File: src/rtl/pkt_src_pkg.sv
// Shared types and constants for the pkt_src packet source.
package pkt_src_pkg;

  localparam int unsigned WORD_W      = 64;
  localparam int unsigned HDR_CNT_MSB = 63;
  localparam int unsigned HDR_CNT_LSB = 56;
  localparam int unsigned HDR_IDX_W   = 3;

  // Fibonacci taps 64,63,61,60 expressed as bit positions 63,62,60,59
  localparam logic [WORD_W-1:0] LFSR_TAPS     = 64'hD800_0000_0000_0000;
  localparam logic [WORD_W-1:0] LFSR_SEED_XOR = 64'h0000_0000_0000_0001;

  typedef enum logic [1:0] {
    ST_IDLE = 2'd0,
    ST_HDR  = 2'd1,
    ST_PAY  = 2'd2
  } state_e;

  typedef struct packed {
    logic [WORD_W-1:0] data;
    logic              sof;
    logic              eof;
  } beat_t;

  // Index of the last header word: header count clamped to 1..num_hdr, minus one
  function automatic logic [HDR_IDX_W-1:0] hdr_last_idx(input logic [7:0] top,
                                                        input int unsigned num_hdr);
    logic [7:0] h;
    if (top == 8'd0)                h = 8'd1;
    else if (32'(top) > num_hdr)    h = 8'(num_hdr);
    else                            h = top;
    return HDR_IDX_W'(h - 8'd1);
  endfunction

  function automatic logic [WORD_W-1:0] lfsr_step(input logic [WORD_W-1:0] s);
    return {s[WORD_W-2:0], ^(s & LFSR_TAPS)};
  endfunction

endpackage

File: src/rtl/pkt_src_payload.sv
// Payload word generator: incrementing counter, or an LFSR when PKT_SRC_LFSR_EN is defined.
module pkt_src_payload
  import pkt_src_pkg::*;
#(
  parameter int unsigned Width = 64
) (
  input  logic             CLK,
  input  logic             RST_N,
  input  logic             load,
  input  logic [Width-1:0] seed,
  input  logic             adv,
  output logic [Width-1:0] value,
  output logic [Width-1:0] value_nxt_c
);

`ifdef PKT_SRC_LFSR_EN
  assign value_nxt_c = lfsr_step(value);

  always_ff @(posedge CLK) begin
    if (!RST_N)    value <= '0;
    else if (load) value <= seed ^ LFSR_SEED_XOR;
    else if (adv)  value <= value_nxt_c;
  end
`else
  logic unused_seed;
  assign unused_seed = ^seed;
  assign value_nxt_c = value + Width'(1);

  always_ff @(posedge CLK) begin
    if (!RST_N)    value <= '0;
    else if (load) value <= '0;
    else if (adv)  value <= value_nxt_c;
  end
`endif

endmodule

File: src/rtl/pkt_src.sv
// Packet source: streams a latched route header then LEN payload words under backpressure.
// Payload source selected by PKT_SRC_LFSR_EN (counter when undefined).
module pkt_src
  import pkt_src_pkg::*;
#(
  parameter int unsigned NumHdr = 8,
  parameter int unsigned Width  = 64
) (
  input  logic                          CLK,
  input  logic                          RST_N,
  input  logic                          GO,
  input  logic [NumHdr-1:0][WORD_W-1:0] DEST,
  input  logic [WORD_W-1:0]             LEN,
  output logic [Width-1:0]              Q,
  output logic                          Q_VALID,
  input  logic                          Q_BP,
  output logic                          Q_SOF,
  output logic                          Q_EOF,
  output logic                          BUSY,
  output logic                          DONE
);

  state_e                          state_q, state_nxt_c;
  logic [NumHdr-1:0][WORD_W-1:0]   dest_q;
  logic [WORD_W-1:0]               len_q;
  logic [HDR_IDX_W-1:0]            hdr_idx_q, hdr_last_q, hdr_last_in_c;
  logic [WORD_W-1:0]               pay_idx_q;
  beat_t                           beat_q, beat_nxt_c;
  logic                            valid_q, valid_nxt_c;
  logic                            done_q, done_nxt_c;
  logic                            busy_q;
  logic                            xfer_c, hdr_end_c, pay_end_c;
  logic                            pay_load_c, pay_adv_c;
  logic [Width-1:0]                pay_value, pay_nxt_c;

  assign xfer_c        = valid_q & ~Q_BP;
  assign hdr_last_in_c = hdr_last_idx(DEST[0][HDR_CNT_MSB:HDR_CNT_LSB], NumHdr);
  assign hdr_end_c     = (state_q == ST_HDR) && xfer_c && (hdr_idx_q == hdr_last_q);
  assign pay_end_c     = (state_q == ST_PAY) && xfer_c && (pay_idx_q == len_q - 64'd1);

  pkt_src_payload #(.Width(Width)) u_payload (
    .CLK         (CLK),
    .RST_N       (RST_N),
    .load        (pay_load_c),
    .seed        (DEST[0]),
    .adv         (pay_adv_c),
    .value       (pay_value),
    .value_nxt_c (pay_nxt_c)
  );

  always_ff @(posedge CLK) begin
    if (!RST_N) state_q <= ST_IDLE;
    else        state_q <= state_nxt_c;
  end

  always_comb begin
    state_nxt_c = state_q;
    case (state_q)
      ST_IDLE: if (GO)        state_nxt_c = ST_HDR;
      ST_HDR:  if (hdr_end_c) state_nxt_c = (len_q == 64'd0) ? ST_IDLE : ST_PAY;
      ST_PAY:  if (pay_end_c) state_nxt_c = ST_IDLE;
      default:                state_nxt_c = ST_IDLE;
    endcase
  end

  // Next output beat; everything holds while the current word is stalled
  always_comb begin
    beat_nxt_c  = beat_q;
    valid_nxt_c = valid_q;
    done_nxt_c  = 1'b0;
    pay_load_c  = 1'b0;
    pay_adv_c   = 1'b0;
    case (state_q)
      ST_IDLE: begin
        if (GO) begin
          beat_nxt_c.data = DEST[0];
          beat_nxt_c.sof  = 1'b1;
          beat_nxt_c.eof  = (hdr_last_in_c == '0) && (LEN == 64'd0);
          valid_nxt_c     = 1'b1;
          pay_load_c      = 1'b1;
        end
      end
      ST_HDR: begin
        if (xfer_c) begin
          if (hdr_idx_q == hdr_last_q) begin
            if (len_q == 64'd0) begin
              beat_nxt_c  = '0;
              valid_nxt_c = 1'b0;
              done_nxt_c  = 1'b1;
            end else begin
              beat_nxt_c.data = pay_value;
              beat_nxt_c.sof  = 1'b0;
              beat_nxt_c.eof  = (len_q == 64'd1);
            end
          end else begin
            beat_nxt_c.data = dest_q[HDR_IDX_W'(hdr_idx_q + 3'd1)];
            beat_nxt_c.sof  = 1'b0;
            beat_nxt_c.eof  = (HDR_IDX_W'(hdr_idx_q + 3'd1) == hdr_last_q) && (len_q == 64'd0);
          end
        end
      end
      ST_PAY: begin
        if (xfer_c) begin
          pay_adv_c = 1'b1;
          if (pay_idx_q == len_q - 64'd1) begin
            beat_nxt_c  = '0;
            valid_nxt_c = 1'b0;
            done_nxt_c  = 1'b1;
          end else begin
            beat_nxt_c.data = pay_nxt_c;
            beat_nxt_c.sof  = 1'b0;
            beat_nxt_c.eof  = ((pay_idx_q + 64'd1) == (len_q - 64'd1));
          end
        end
      end
      default: begin
        beat_nxt_c  = '0;
        valid_nxt_c = 1'b0;
      end
    endcase
  end

  always_ff @(posedge CLK) begin
    if (!RST_N) begin
      beat_q     <= '0;
      valid_q    <= 1'b0;
      done_q     <= 1'b0;
      busy_q     <= 1'b0;
      dest_q     <= '0;
      len_q      <= '0;
      hdr_last_q <= '0;
      hdr_idx_q  <= '0;
      pay_idx_q  <= '0;
    end else begin
      beat_q  <= beat_nxt_c;
      valid_q <= valid_nxt_c;
      done_q  <= done_nxt_c;
      busy_q  <= (state_nxt_c != ST_IDLE);
      if ((state_q == ST_IDLE) && GO) begin
        dest_q     <= DEST;
        len_q      <= LEN;
        hdr_last_q <= hdr_last_in_c;
        hdr_idx_q  <= '0;
        pay_idx_q  <= '0;
      end
      if ((state_q == ST_HDR) && xfer_c && !hdr_end_c) hdr_idx_q <= HDR_IDX_W'(hdr_idx_q + 3'd1);
      if ((state_q == ST_PAY) && xfer_c)               pay_idx_q <= pay_idx_q + 64'd1;
    end
  end

  assign Q       = beat_q.data;
  assign Q_SOF   = beat_q.sof;
  assign Q_EOF   = beat_q.eof;
  assign Q_VALID = valid_q;
  assign BUSY    = busy_q;
  assign DONE    = done_q;

endmodule

File: config.mk
export PLATFORM = asap7
export DESIGN_NAME = pkt_src
export DESIGN_NICKNAME = d
export VERILOG_FILES = /design/src/rtl/pkt_src_pkg.sv /design/src/rtl/pkt_src_payload.sv /design/src/rtl/pkt_src.sv
export SDC_FILE = /design/constraint.sdc
export NUM_CORES = 2
export LEC_CHECK = 0
export BUFFER_PORTS_ARGS = -buffer_cell BUFx2_ASAP7_75t_R
export CORE_MARGIN = 0.5
export CORE_UTILIZATION = 35
export CORNER = BC
export CTS_CLUSTER_SIZE = 12
export DETAILED_ROUTE_END_ITERATION = 7
export GPL_TIMING_DRIVEN = 0
export HOLD_SLACK_MARGIN = 8.0
export PLACE_DENSITY_LB_ADDON = 0.08
export SLEW_MARGIN = 30
export SYNTH_ARGS = -nofsm -noshare
export SYNTH_HDL_FRONTEND = slang
export SYNTH_SLANG_ARGS = --single-unit
File: constraint.sdc
# times in ps, capacitances in fF
create_clock -name CLK -period 355 [get_ports CLK]
set_input_delay 71 -clock CLK [delete_from_list [all_inputs] [get_ports CLK]]
set_output_delay 71 -clock CLK [all_outputs]
set_load 10 [all_outputs]
File: asap7_excerpts/config.mk
# From asap7/config.mk (excerpt)
# A value set with ?= is a default, which the design's own settings replace.
export DONT_USE_CELLS          = *x1p*_ASAP7* *xp*_ASAP7*
export DONT_USE_CELLS          += SDF* ICG*
export MIN_ROUTING_LAYER       ?= M2
export MIN_CLK_ROUTING_LAYER   ?= M4
export MAX_ROUTING_LAYER       ?= M7
File: asap7_excerpts/tech.lef
# From asap7/lef/asap7_tech_1x_201209.lef (excerpt)
LAYER M1
  TYPE ROUTING ;
  DIRECTION VERTICAL ;
  PITCH 0.036 ;
  WIDTH 0.018 ;
END M1
LAYER M2
  TYPE ROUTING ;
  DIRECTION HORIZONTAL ;
  WIDTH 0.018 ;
  PITCH 0.045 0.036 ;
END M2
LAYER M3
  TYPE ROUTING ;
  DIRECTION VERTICAL ;
  PITCH 0.036 ;
  WIDTH 0.018 ;
END M3
LAYER M4
  TYPE ROUTING ;
  DIRECTION HORIZONTAL ;
  PITCH 0.048 ;
  WIDTH 0.024 ;
END M4
LAYER M5
  TYPE ROUTING ;
  DIRECTION VERTICAL ;
  PITCH 0.048 ;
  WIDTH 0.024 ;
END M5
LAYER M6
  TYPE ROUTING ;
  DIRECTION HORIZONTAL ;
  PITCH 0.064 ;
  WIDTH 0.032 ;
END M6
LAYER M7
  TYPE ROUTING ;
  DIRECTION VERTICAL ;
  PITCH 0.064 ;
  WIDTH 0.032 ;
  TYPE ROUTING ;
  DIRECTION VERTICAL ;
END M7
# From asap7/lef/asap7sc7p5t_28_R_1x_220121a.lef (excerpt)
SITE asap7sc7p5t
  CLASS CORE ;
  SIZE 0.054 BY 0.270 ;
END asap7sc7p5t
File: asap7_excerpts/setRC.tcl
# From asap7/setRC.tcl (excerpt)
# Resistance in kohm and capacitance in fF, per um of wire. Final timing uses extracted values instead.
set_layer_rc -layer M2 -resistance 4.62311E-02 -capacitance 1.84542E-01
set_layer_rc -layer M3 -resistance 3.63251E-02 -capacitance 1.53955E-01
set_layer_rc -layer M4 -resistance 2.03083E-02 -capacitance 1.89434E-01
set_layer_rc -layer M5 -resistance 1.93005E-02 -capacitance 1.71593E-01
set_layer_rc -layer M6 -resistance 1.18619E-02 -capacitance 1.76146E-01
set_layer_rc -layer M7 -resistance 1.25311E-02 -capacitance 1.47030E-01
set_wire_rc -signal -resistance 3.23151E-02 -capacitance 1.73323E-01
set_wire_rc -clock -resistance 5.13971E-02 -capacitance 1.44549E-01
File: asap7_excerpts/cells.lib
/* Excerpt of the cell library that the flow read, with its values unchanged. Cells: for some kinds
   of gate, the type with the most instances after synthesis. It also covers part of the worst setup
   path after synthesis. Delay tables are given for some arcs of that path, cut to the rows and
   columns near its slews and loads. The other tables are samples, cut to their first index points.
   All files have the units and conditions of the first. Everything else is left out. */
/* asap7/lib/NLDM/asap7sc7p5t_INVBUF_RVT_FF_nldm_220122.lib.gz */
library (asap7sc7p5t_INVBUF_RVT_FF_nldm_211120) {
  delay_model : table_lookup;
  capacitive_load_unit (1,ff);
  leakage_power_unit : "1pW";
  time_unit : "1ps";
  voltage_unit : "1V";
  nom_temperature : 0;
  nom_voltage : 0.77;
  operating_conditions (PVT_0P77V_0C) {
    process : 1;
    temperature : 0;
    voltage : 0.77;
  }
  lu_table_template (delay_template_7x7_x1) {
    variable_1 : input_net_transition;
    variable_2 : total_output_net_capacitance;
  }
  cell (BUFx2_ASAP7_75t_R) {
    area : 0.0729;
    leakage_power () {
      value : 86.9786;
    }
    pin (Y) {
      direction : output;
      function : "A";
    }
    pin (A) {
      direction : input;
      capacitance : 0.577042;
    }
  }
  cell (BUFx3_ASAP7_75t_R) {
    area : 0.08748;
    pin (Y) {
      direction : output;
      function : "A";
      timing () {
        related_pin : "A";
        timing_sense : positive_unate;
        timing_type : combinational;
        cell_fall (delay_template_7x7_x1) {
          index_1 ("10, 20");
          index_2 ("5.76, 11.52, 23.04");
          values ( \
            "18.1104, 22.91, 31.9999", \
            "21.196, 26.0084, 35.091" \
          );
        }
      }
    }
    pin (A) {
      direction : input;
      capacitance : 0.693513;
    }
  }
}
/* asap7/lib/NLDM/asap7sc7p5t_OA_RVT_FF_nldm_211120.lib.gz */
library (asap7sc7p5t_OA_RVT_FF_nldm_211120) {
  lu_table_template (delay_template_7x7_x1) {
    variable_1 : input_net_transition;
    variable_2 : total_output_net_capacitance;
  }
  power_lut_template (power_template_7x7_x1) {
    variable_1 : input_transition_time;
    variable_2 : total_output_net_capacitance;
  }
  cell (OA211x2_ASAP7_75t_R) {
    area : 0.11664;
    leakage_power () {
      value : 109.87;
    }
    pin (Y) {
      direction : output;
      function : "(A1 * B * C) + (A2 * B * C)";
      internal_power () {
        related_pin : "C";
        when : "(!A1 * A2 * B)";
        rise_power (power_template_7x7_x1) {
          index_1 ("5, 10");
          index_2 ("1.44, 2.88, 5.76");
          values ( \
            "0.241871, 0.248194, 0.257926", \
            "0.239628, 0.245737, 0.255553" \
          );
        }
      }
    }
    pin (A1) {
      direction : input;
      capacitance : 0.541166;
    }
    pin (A2) {
      direction : input;
      capacitance : 0.570419;
    }
    pin (B) {
      direction : input;
      capacitance : 0.437017;
    }
    pin (C) {
      direction : input;
      capacitance : 0.447261;
    }
  }
  cell (OA21x2_ASAP7_75t_R) {
    area : 0.10206;
    pin (Y) {
      direction : output;
      function : "(A1 * B) + (A2 * B)";
      timing () {
        related_pin : "A2";
        timing_sense : positive_unate;
        timing_type : combinational;
        cell_rise (delay_template_7x7_x1) {
          index_1 ("10, 20");
          index_2 ("1.44, 2.88");
          values ( \
            "16.5926, 19.1316", \
            "19.3188, 21.8512" \
          );
        }
      }
    }
    pin (A1) {
      direction : input;
      capacitance : 0.618357;
    }
    pin (A2) {
      direction : input;
      capacitance : 0.64849;
    }
    pin (B) {
      direction : input;
      capacitance : 0.636321;
    }
  }
}
/* asap7/lib/NLDM/asap7sc7p5t_SIMPLE_RVT_FF_nldm_211120.lib.gz */
library (asap7sc7p5t_SIMPLE_RVT_FF_nldm_250407) {
  lu_table_template (delay_template_7x7) {
    variable_1 : input_net_transition;
    variable_2 : total_output_net_capacitance;
  }
  cell (NAND2x1_ASAP7_75t_R) {
    area : 0.08748;
    cell_leakage_power : 73.0228;
    leakage_power () {
      value : 73.0228;
    }
    pin (Y) {
      direction : output;
      function : "(!A) + (!B)";
    }
    pin (A) {
      direction : input;
      capacitance : 1.07898;
    }
    pin (B) {
      direction : input;
      capacitance : 1.08055;
    }
  }
  cell (OR3x1_ASAP7_75t_R) {
    area : 0.08748;
    pin (Y) {
      direction : output;
      function : "(A) + (B) + (C)";
      timing () {
        related_pin : "C";
        timing_sense : positive_unate;
        timing_type : combinational;
        cell_fall (delay_template_7x7) {
          index_1 ("10, 20, 40, 80");
          index_2 ("0.72, 1.44");
          values ( \
            "20.6325, 23.1986", \
            "22.3352, 24.8895", \
            "24.8863, 27.5249", \
            "28.8688, 31.6153" \
          );
        }
      }
    }
    pin (A) {
      direction : input;
      capacitance : 0.653695;
    }
    pin (B) {
      direction : input;
      capacitance : 0.613187;
    }
    pin (C) {
      direction : input;
      capacitance : 0.646268;
    }
  }
  cell (XOR2x2_ASAP7_75t_R) {
    area : 0.16038;
    pin (Y) {
      direction : output;
      function : "(A * !B) + (!A * B)";
      timing () {
        related_pin : "A";
        timing_sense : non_unate;
        timing_type : combinational;
        cell_rise (delay_template_7x7) {
          index_1 ("20, 40, 80");
          index_2 ("1.44, 2.88");
          values ( \
            "27.5547, 30.1879", \
            "31.3886, 34.001", \
            "37.0121, 39.6316" \
          );
        }
      }
    }
    pin (A) {
      direction : input;
      capacitance : 0.995826;
    }
    pin (B) {
      direction : input;
      capacitance : 1.08174;
    }
  }
}
/* asap7/lib/NLDM/asap7sc7p5t_SEQ_RVT_FF_nldm_220123.lib */
library (asap7sc7p5t_SEQ_RVT_FF_nldm_220123) {
  power_lut_template (passive_power_template_7x1) {
    variable_1 : input_transition_time;
  }
  cell (DFFHQNx1_ASAP7_75t_R) {
    area : 0.2916;
    leakage_power () {
      value : 150.698;
    }
    pin (QN) {
      direction : output;
      function : "IQN";
    }
    pin (CLK) {
      direction : input;
      capacitance : 0.52201;
      internal_power () {
        when : "(!D * !QN)";
        fall_power (passive_power_template_7x1) {
          index_1 ("5, 10, 20");
          values ( \
            "0.729938, 0.724046, 0.718802" \
          );
        }
      }
    }
    pin (D) {
      direction : input;
      capacitance : 0.62135;
    }
    ff (IQN,IQNN) {
      clocked_on : "CLK";
      next_state : "!D";
    }
  }
}
### Yosys cells after proc, flatten, opt, wreduce, memory -nomap -nowiden

Index checks and enable logic that the tools add are counted.

* flip-flop bits (word level): 781
* latch bits: 0
* RAM bits: 0
* bits in read-only memories: 0
* input bits: 580
* output and inout bits: 69
* word-level logic and storage cells: 100
* memories kept: 0

* add/sub/neg operators: 5
* $mul: 0
* divide/modulo/power cells: 0
* magnitude comparators: 2
* eq/ne operators: 13
* shift-type cells: 0
* muxes and demuxes: 37
* bitwise logic cells: 3
* reductions and logical operators: 20

Operators with widths (count)
* two-way mux 66 bit: 6
* case mux 66 bit (3 select lines): 1
* binary-select mux 64 bit (select 3 bit): 1
* two-way mux 64 bit: 3
* adder 64 x 1 -> 64 bit, second input constant: 2
* equality test 64 bit: 2
* zero test 64 bit: 2
* equality test 64 x 1 -> 1 bit, second input constant: 1
* subtractor 64 x 1 -> 64 bit, second input constant: 1
* two-way mux 1 bit: 15
* two-way mux 3 bit: 4
* greater-than comparator 8 x 4 -> 1 bit, second input constant: 1
* logical AND 1 bit: 8
* zero test 8 bit: 1
* two-way mux 2 bit: 4
* equality test 3 bit: 2
* inequality test 2 x 1 -> 1 bit, second input constant: 3
* inequality test 2 bit, second input constant: 3
* case mux 2 bit (3 select lines): 1
* AND reduction 6 bit: 1
* nonzero test 2 bit: 3
* less-than comparator 3 x 4 -> 1 bit, second input constant: 1
* adder 3 x 1 -> 3 bit, second input constant: 1
* zero test 3 bit: 1
* 11 further kinds: 12

### Depth between registers and ports, before layout

* depth after elaboration: 8
* mapped depth: 15
* gate-level depth less buffers: 10

### By module

A second synthesis with hierarchy kept.

* cell total of the unflattened synthesis: 4688
* area total of the unflattened synthesis: 624.330 sq um

Modules (own cells, without submodules)
* pkt_src: times used 1, cells an instance 4109, area an instance 554.900 sq um, sequential area each 209.077 sq um
* pkt_src_payload: times used 1, cells an instance 579, area an instance 69.430 sq um, sequential area each 18.662 sq um

### Least setup slack after synthesis

No wires, ideal clock.

* path kind: register to register
* start point: register pay_idx_q[1]
* end point: register beat_q (netlist bit Q_EOF)
* library setup time: 15.0 ps
* data arrival time: 364.6 ps
* required time: 340.0 ps
* slack: -24.6 ps
* stages on the path, launching flop included: 12
* buffers on the path: 1
* path through: DFFHQNx1 -> OR5x1 -> OR3x1 -> BUFx3 -> OR3x1 -> OR5x1 -> XOR2x2 -> AND5x1 -> AND5x1 -> AND5x1 -> AND5x1 -> OA21x2

* cells in the longest elaborated chain, start to end: 5

RTL lines
* start, declared: RTL line pkt_src.sv:27 `logic [WORD_W-1:0] pay_idx_q;`
* start signal, assigned: RTL line pkt_src.sv:147 `if ((state_q == ST_PAY) && xfer_c) pay_idx_q <= pay_idx_q + 64'd1;`
* adder 64 x 1 -> 64 bit: RTL line pkt_src.sv:112 `beat_nxt_c.eof = ((pay_idx_q + 64'd1) == (len_q - 64'd1));`
* equality test 64 bit: RTL line pkt_src.sv:112
* two-way mux 66 bit (*): RTL line pkt_src.sv:105 `if (pay_idx_q == len_q - 64'd1) begin`
* two-way mux 66 bit (*): RTL line pkt_src.sv:103 `if (xfer_c) begin`
* case mux 66 bit (3 select lines) (*): RTL line pkt_src.sv:73 `case (state_q)`
* end signal, assigned: RTL line pkt_src.sv:135 `beat_q <= beat_nxt_c;`
* end, declared: RTL line pkt_src.sv:28 `beat_t beat_q, beat_nxt_c;`

Every way passes the cells marked *; elsewhere a longest branch is shown, timed or not. The select of a mux whose other input is x is not followed.
A chain may end at the register's enable or synchronous reset.

### Worst setup path in the final report

* start point: register len_q[33]
* end point: register done_q, in the netlist DONE

* cells in the longest elaborated chain, start to end: 5

RTL lines
* start, declared: RTL line pkt_src.sv:25 `logic [WORD_W-1:0] len_q;`
* start signal, assigned: RTL line pkt_src.sv:130 `len_q <= '0;`
* start signal, assigned: RTL line pkt_src.sv:141 `len_q <= LEN;`
* subtractor 64 x 1 -> 64 bit or zero test 64 bit (tied branches): RTL line pkt_src.sv:105, pkt_src.sv:86
* equality test 64 bit or two-way mux 1 bit (tied branches): RTL line pkt_src.sv:105, pkt_src.sv:86
* two-way mux 1 bit (on tied branches): RTL line pkt_src.sv:105, pkt_src.sv:85
* two-way mux 1 bit (on tied branches): RTL line pkt_src.sv:103, pkt_src.sv:84
* case mux 1 bit (2 select lines) (*): RTL line pkt_src.sv:73
* end signal, assigned: RTL line pkt_src.sv:137 `done_q <= done_nxt_c;`
* end, declared: RTL line pkt_src.sv:30 `logic done_q, done_nxt_c;`

Every way passes the cells marked *; elsewhere a longest branch is shown, timed or not.

### Cells and area after synthesis, for the excerpt's cell types

Cells by type
* DFFHQNx1: count 781, area 227.740 sq um
* OA211x2: count 636, area 74.183 sq um
* NAND2x1: count 605, area 52.925 sq um
* BUFx2: count 423, area 30.837 sq um
* OA21x2: count 350, area 35.721 sq um
* OR3x1: count 120, area 10.498 sq um
* XOR2x2: count 39, area 6.255 sq um
* BUFx3: count 12, area 1.050 sq um
* types not in the excerpt (33): count 1736, area 176.622 sq um
* total: count 4702, area 615.830 sq um

### Cell delays on the worst setup path before layout

No wires, ideal clock.

* path kind: register to register
* launch clock arrival: 0.0 ps

Arc by arc
* DFFHQNx1: timing arc CLK -> QN, transitions rise -> fall, input slew 0.0 ps, load capacitance 5.07 fF, cell delay 46.8 ps, arrival at the output 46.8 ps
* OR5x1: timing arc B -> Y, transitions fall -> fall, input slew 35.0 ps, load capacitance 4.45 fF, cell delay 46.7 ps, arrival at the output 93.5 ps
* OR3x1: timing arc C -> Y, transitions fall -> fall, input slew 30.3 ps, load capacitance 1.35 fF, cell delay 25.9 ps, arrival at the output 119.4 ps
* BUFx3: timing arc A -> Y, transitions fall -> fall, input slew 12.0 ps, load capacitance 6.80 fF, cell delay 19.6 ps, arrival at the output 139.0 ps
* OR3x1: timing arc A -> Y, transitions fall -> fall, input slew 14.5 ps, load capacitance 2.43 fF, cell delay 26.0 ps, arrival at the output 165.0 ps
* OR5x1: timing arc E -> Y, transitions fall -> fall, input slew 16.8 ps, load capacitance 4.34 fF, cell delay 46.0 ps, arrival at the output 211.0 ps
* XOR2x2: timing arc A -> Y, transitions fall -> rise, input slew 29.7 ps, load capacitance 0.56 fF, cell delay 27.8 ps, arrival at the output 238.8 ps
* AND5x1: timing arc A -> Y, transitions rise -> rise, input slew 6.7 ps, load capacitance 0.56 fF, cell delay 24.7 ps, arrival at the output 263.5 ps
* AND5x1: timing arc E -> Y, transitions rise -> rise, input slew 11.4 ps, load capacitance 0.56 fF, cell delay 29.7 ps, arrival at the output 293.2 ps
* AND5x1: timing arc A -> Y, transitions rise -> rise, input slew 11.4 ps, load capacitance 0.56 fF, cell delay 25.8 ps, arrival at the output 319.0 ps
* AND5x1: timing arc E -> Y, transitions rise -> rise, input slew 11.4 ps, load capacitance 0.65 fF, cell delay 29.9 ps, arrival at the output 348.9 ps
* OA21x2: timing arc A2 -> Y, transitions rise -> rise, input slew 11.9 ps, load capacitance 0.62 fF, cell delay 15.7 ps, arrival at the output 364.6 ps

* data arrival time: 364.6 ps
* required time: 340.0 ps
* slack: -24.6 ps

==> impl_metrics.toml <==
[logic_synthesis]
yosys_warnings = 1
syn_area_per_cell_um2 = 0.131
syn_inst = 4702
ys_ff_latch = 781
synthFlopType = "DFFHQNx1"
synth.largest_area_cell = "DFFHQNx1"
ys_types = 41
synth_most_common_cell = "DFFHQNx1"
synth_common_cells = "DFFHQNx1, OA211x2, NAND2x1"
ys_seq_area_frac = 0.370
async_reset_ff_frac = 0
synth_area_um2 = 616
synth_area_leaders = "DFFHQNx1, OA211x2, NAND2x1, OA21x2, BUFx2"
syn_nets = 5282
yosysTopAreaCellShare = 0.370

[grt]
grt_max_degree = 14
grt.busiest_layer = "M2"
grt_use_m4 = 0.0685
grtUsagem2 = 0.403
use_m3 = 0.319
grt_overflow = 0
grt_pass1_wl_mm = 35.6
track_usage = 0.168
grt_pass1_vias = 47755

[timing]
setup_ws_ps = -45.4
drv_slew = 0
worst_slew_pin_slew_ps = 77.2
min_period_ps = 400
finClkSkew_ps = 11.9
finalSetupViolCount = 70
rsz0062_at_grt = "yes"
max_freq_ghz = 2.50
slew_headroom = 0.759
final_hold_viol_count = 0
fin_crit_sh = 1.13

[detailed_routing]
ant_nets = 0
viasPerCell = 8.67
routed_wl_mm = 27.1
vias = 57542
route.detailed.drc = 0
first_pass_iters = 5
wl_per_cell_um = 4.08
drtIter0Drc = 1516

[critical_path]
cp.required_ps = 423
crit_path_start_kind = "register"
worstSetupPathType = "reg2reg"
slowest_stage = "DFFHQNx1"
cpPeakStageDelay_ps = 38
cp_max_fo = 10
path_cells = "BUFx6f -> AND4x2 -> BUFx3 -> AND4x1 -> AND4x1 -> XNOR2x2 -> OR4x1 -> OR5x1 -> OR4x1 -> OR3x2 -> BUFx6f -> BUFx12f -> NAND2x2 -> OA211x2"
crit_buf_inv = 4
end_kind = "register"
cp_top_family = "simple AND/OR/NAND/NOR gates"
worst-path-stages = 14
arrival_ps = 469
r2r_cells = 14

[layout]
syn_to_final_growth_pct = 24.3
fin_cells = 6635
drive_above_1_share = 0.563
nets = 6818
n_fill_cell = 9057
postLayoutCoreUtil = 0.437
n_antenna_cell = 0
design_area_um2 = 766

[die]
fp.dieW_um = 42.9
core_area_um2 = 1750
placementRows = 155
start_util = 0.351
die_h_um = 42.9
die-area_um2 = 1840
io_pins = 649

[placement]
placedCellCount = 5738
portBuffers = 648
gp_congestion = 0.640
hpwl_mm = 21.1
pre_cts_slack_ps = -76.7
placed_cell_area_um2 = 675

[cts]
clk_path_buf_depth = 3
htreeDepth = 3
cts_root_buffer = "BUFx8"
path_clk_slew_ps = 11
clock_latency_ps = 87
cts_tree = "built"
cts_sinks = 781
cts_buffers = 75

[status]
failed_checks = "negative setup slack"
status = "finished with violations"

[power]
power_leakage_uw = 0.515
power.total_uw = 9780
ir_drop_mv = 5.52
powerDensity_nw_per_um2 = 12800

[min_path]
whs_path_depth = 2
hp-class = "in2reg"

[job]
maxCapViolCount = 0
==> area by class of cell <==
class / count / area [um^2] / share of cell area
buffer: 438 / 34.4 / 0.0449
clock buffer: 80 / 23.6 / 0.0308
clock inverter: 6 / 2.22 / 0.00289
inverter: 232 / 10.2 / 0.0133
multi-input combinational: 3251 / 348 / 0.454
sequential: 781 / 228 / 0.298
tap: 388 / 11.3 / 0.0148
timing repair buffer: 1459 / 108 / 0.141
==> repair_timing <==
action                                  CTS  global route
cloned                                    5             2
endpoints found under the hold margin   573             0
pin swaps                                54            53
hold buffers                            698             0
endpoints found under the setup margin   76            72
setup buffers                            41            68
gates resized for setup                  77            48
==> metrics by stage <==
step	hold WS, ps	setup TNS, ps
finish	15.9	-2665
global route	9.08	-2967
CTS	8.04	-2824
global placement	52.8	-4510
detailed placement	52.7	-4440
floorplan	47.7	-71.9
==> cell usage in the layout, fill, tap and decap left out, drive strengths merged, types with 25 or more instances in the layout <==
cell	count
AND3	153
OR3	121
DFFHQN	781
OR4	71
AO221	62
AO21	268
OA22	43
BUF	1977
OA21	350
AO22	89
AND4	119
AND2	125
OAI21	59
OR5	46
AND5	25
OR2	72
AO32	31
NOR2	96
XNOR2	163
XOR2	40
NAND2	605
INV	234
OA211	636
==> registers in the layout, indices dropped and copies added, names as in the netlist, 2 cells and up <==
register,flops
u_payload.value,64
dest_q,512
state_q,2
pay_idx_q,64
Q,64
len_q,64
hdr_last_q,3
hdr_idx_q,3
==> worst reg2reg max path, stage delays in order, from the launching register on <==
cell and delay, ps:
DFFHQNx1 38, BUFx6f 17, AND4x2 35, BUFx3 17, AND4x1 27, AND4x1 26
XNOR2x2 31, OR4x1 26, OR5x1 33, OR4x1 31, OR3x2 32, BUFx6f 19
BUFx12f 19, NAND2x2 9, OA211x2 24
==> power breakdown <==
group | total [uW] | internal, uW | switching (uW)
combinational | 2460 | 1230 | 1230
clock | 3380 | 1920 | 1460
sequential | 3950 | 3730 | 215
total | 9780 | 6880 | 2910
==> logic make-up after synthesis <==
| kind of cell | after synthesis | synth area share |
|---|---|---|
| AND/OR/NAND/NOR | 1444 | 0.215 |
| XOR/XNOR | 203 | 0.0529 |
| flip-flops | 781 | 0.370 |
| AO/OA/AOI/OAI | 1602 | 0.293 |
| buffers and inverters | 672 | 0.0694 |
==> worst paths after layout <==
kind,from,endpoint,slack [ps]
min,DEST[251],dest_q[251]$_SDFFE_PN0P_,16
min reg2reg,pay_idx_q[26]$_SDFFE_PN0P_,pay_idx_q[26]$_SDFFE_PN0P_,53
max reg2reg,len_q[33]$_SDFFE_PN0P_,DONE$_SDFF_PN0_,-45
max,len_q[33]$_SDFFE_PN0P_,DONE$_SDFF_PN0_,-45
==> routing by layer <==
layer / part of all wire / up-vias / routed length, um
M1: - / 20038 / -
M2: 0.39 / 32391 / 10700
M3: 0.45 / 4522 / 12200
M4: 0.13 / 581 / 3450
M5: 0.027 / 10 / 741
M6: 0.0021 / 0 / 57
M7: 0 / - / 0
(Power assumes the default switching activity.)
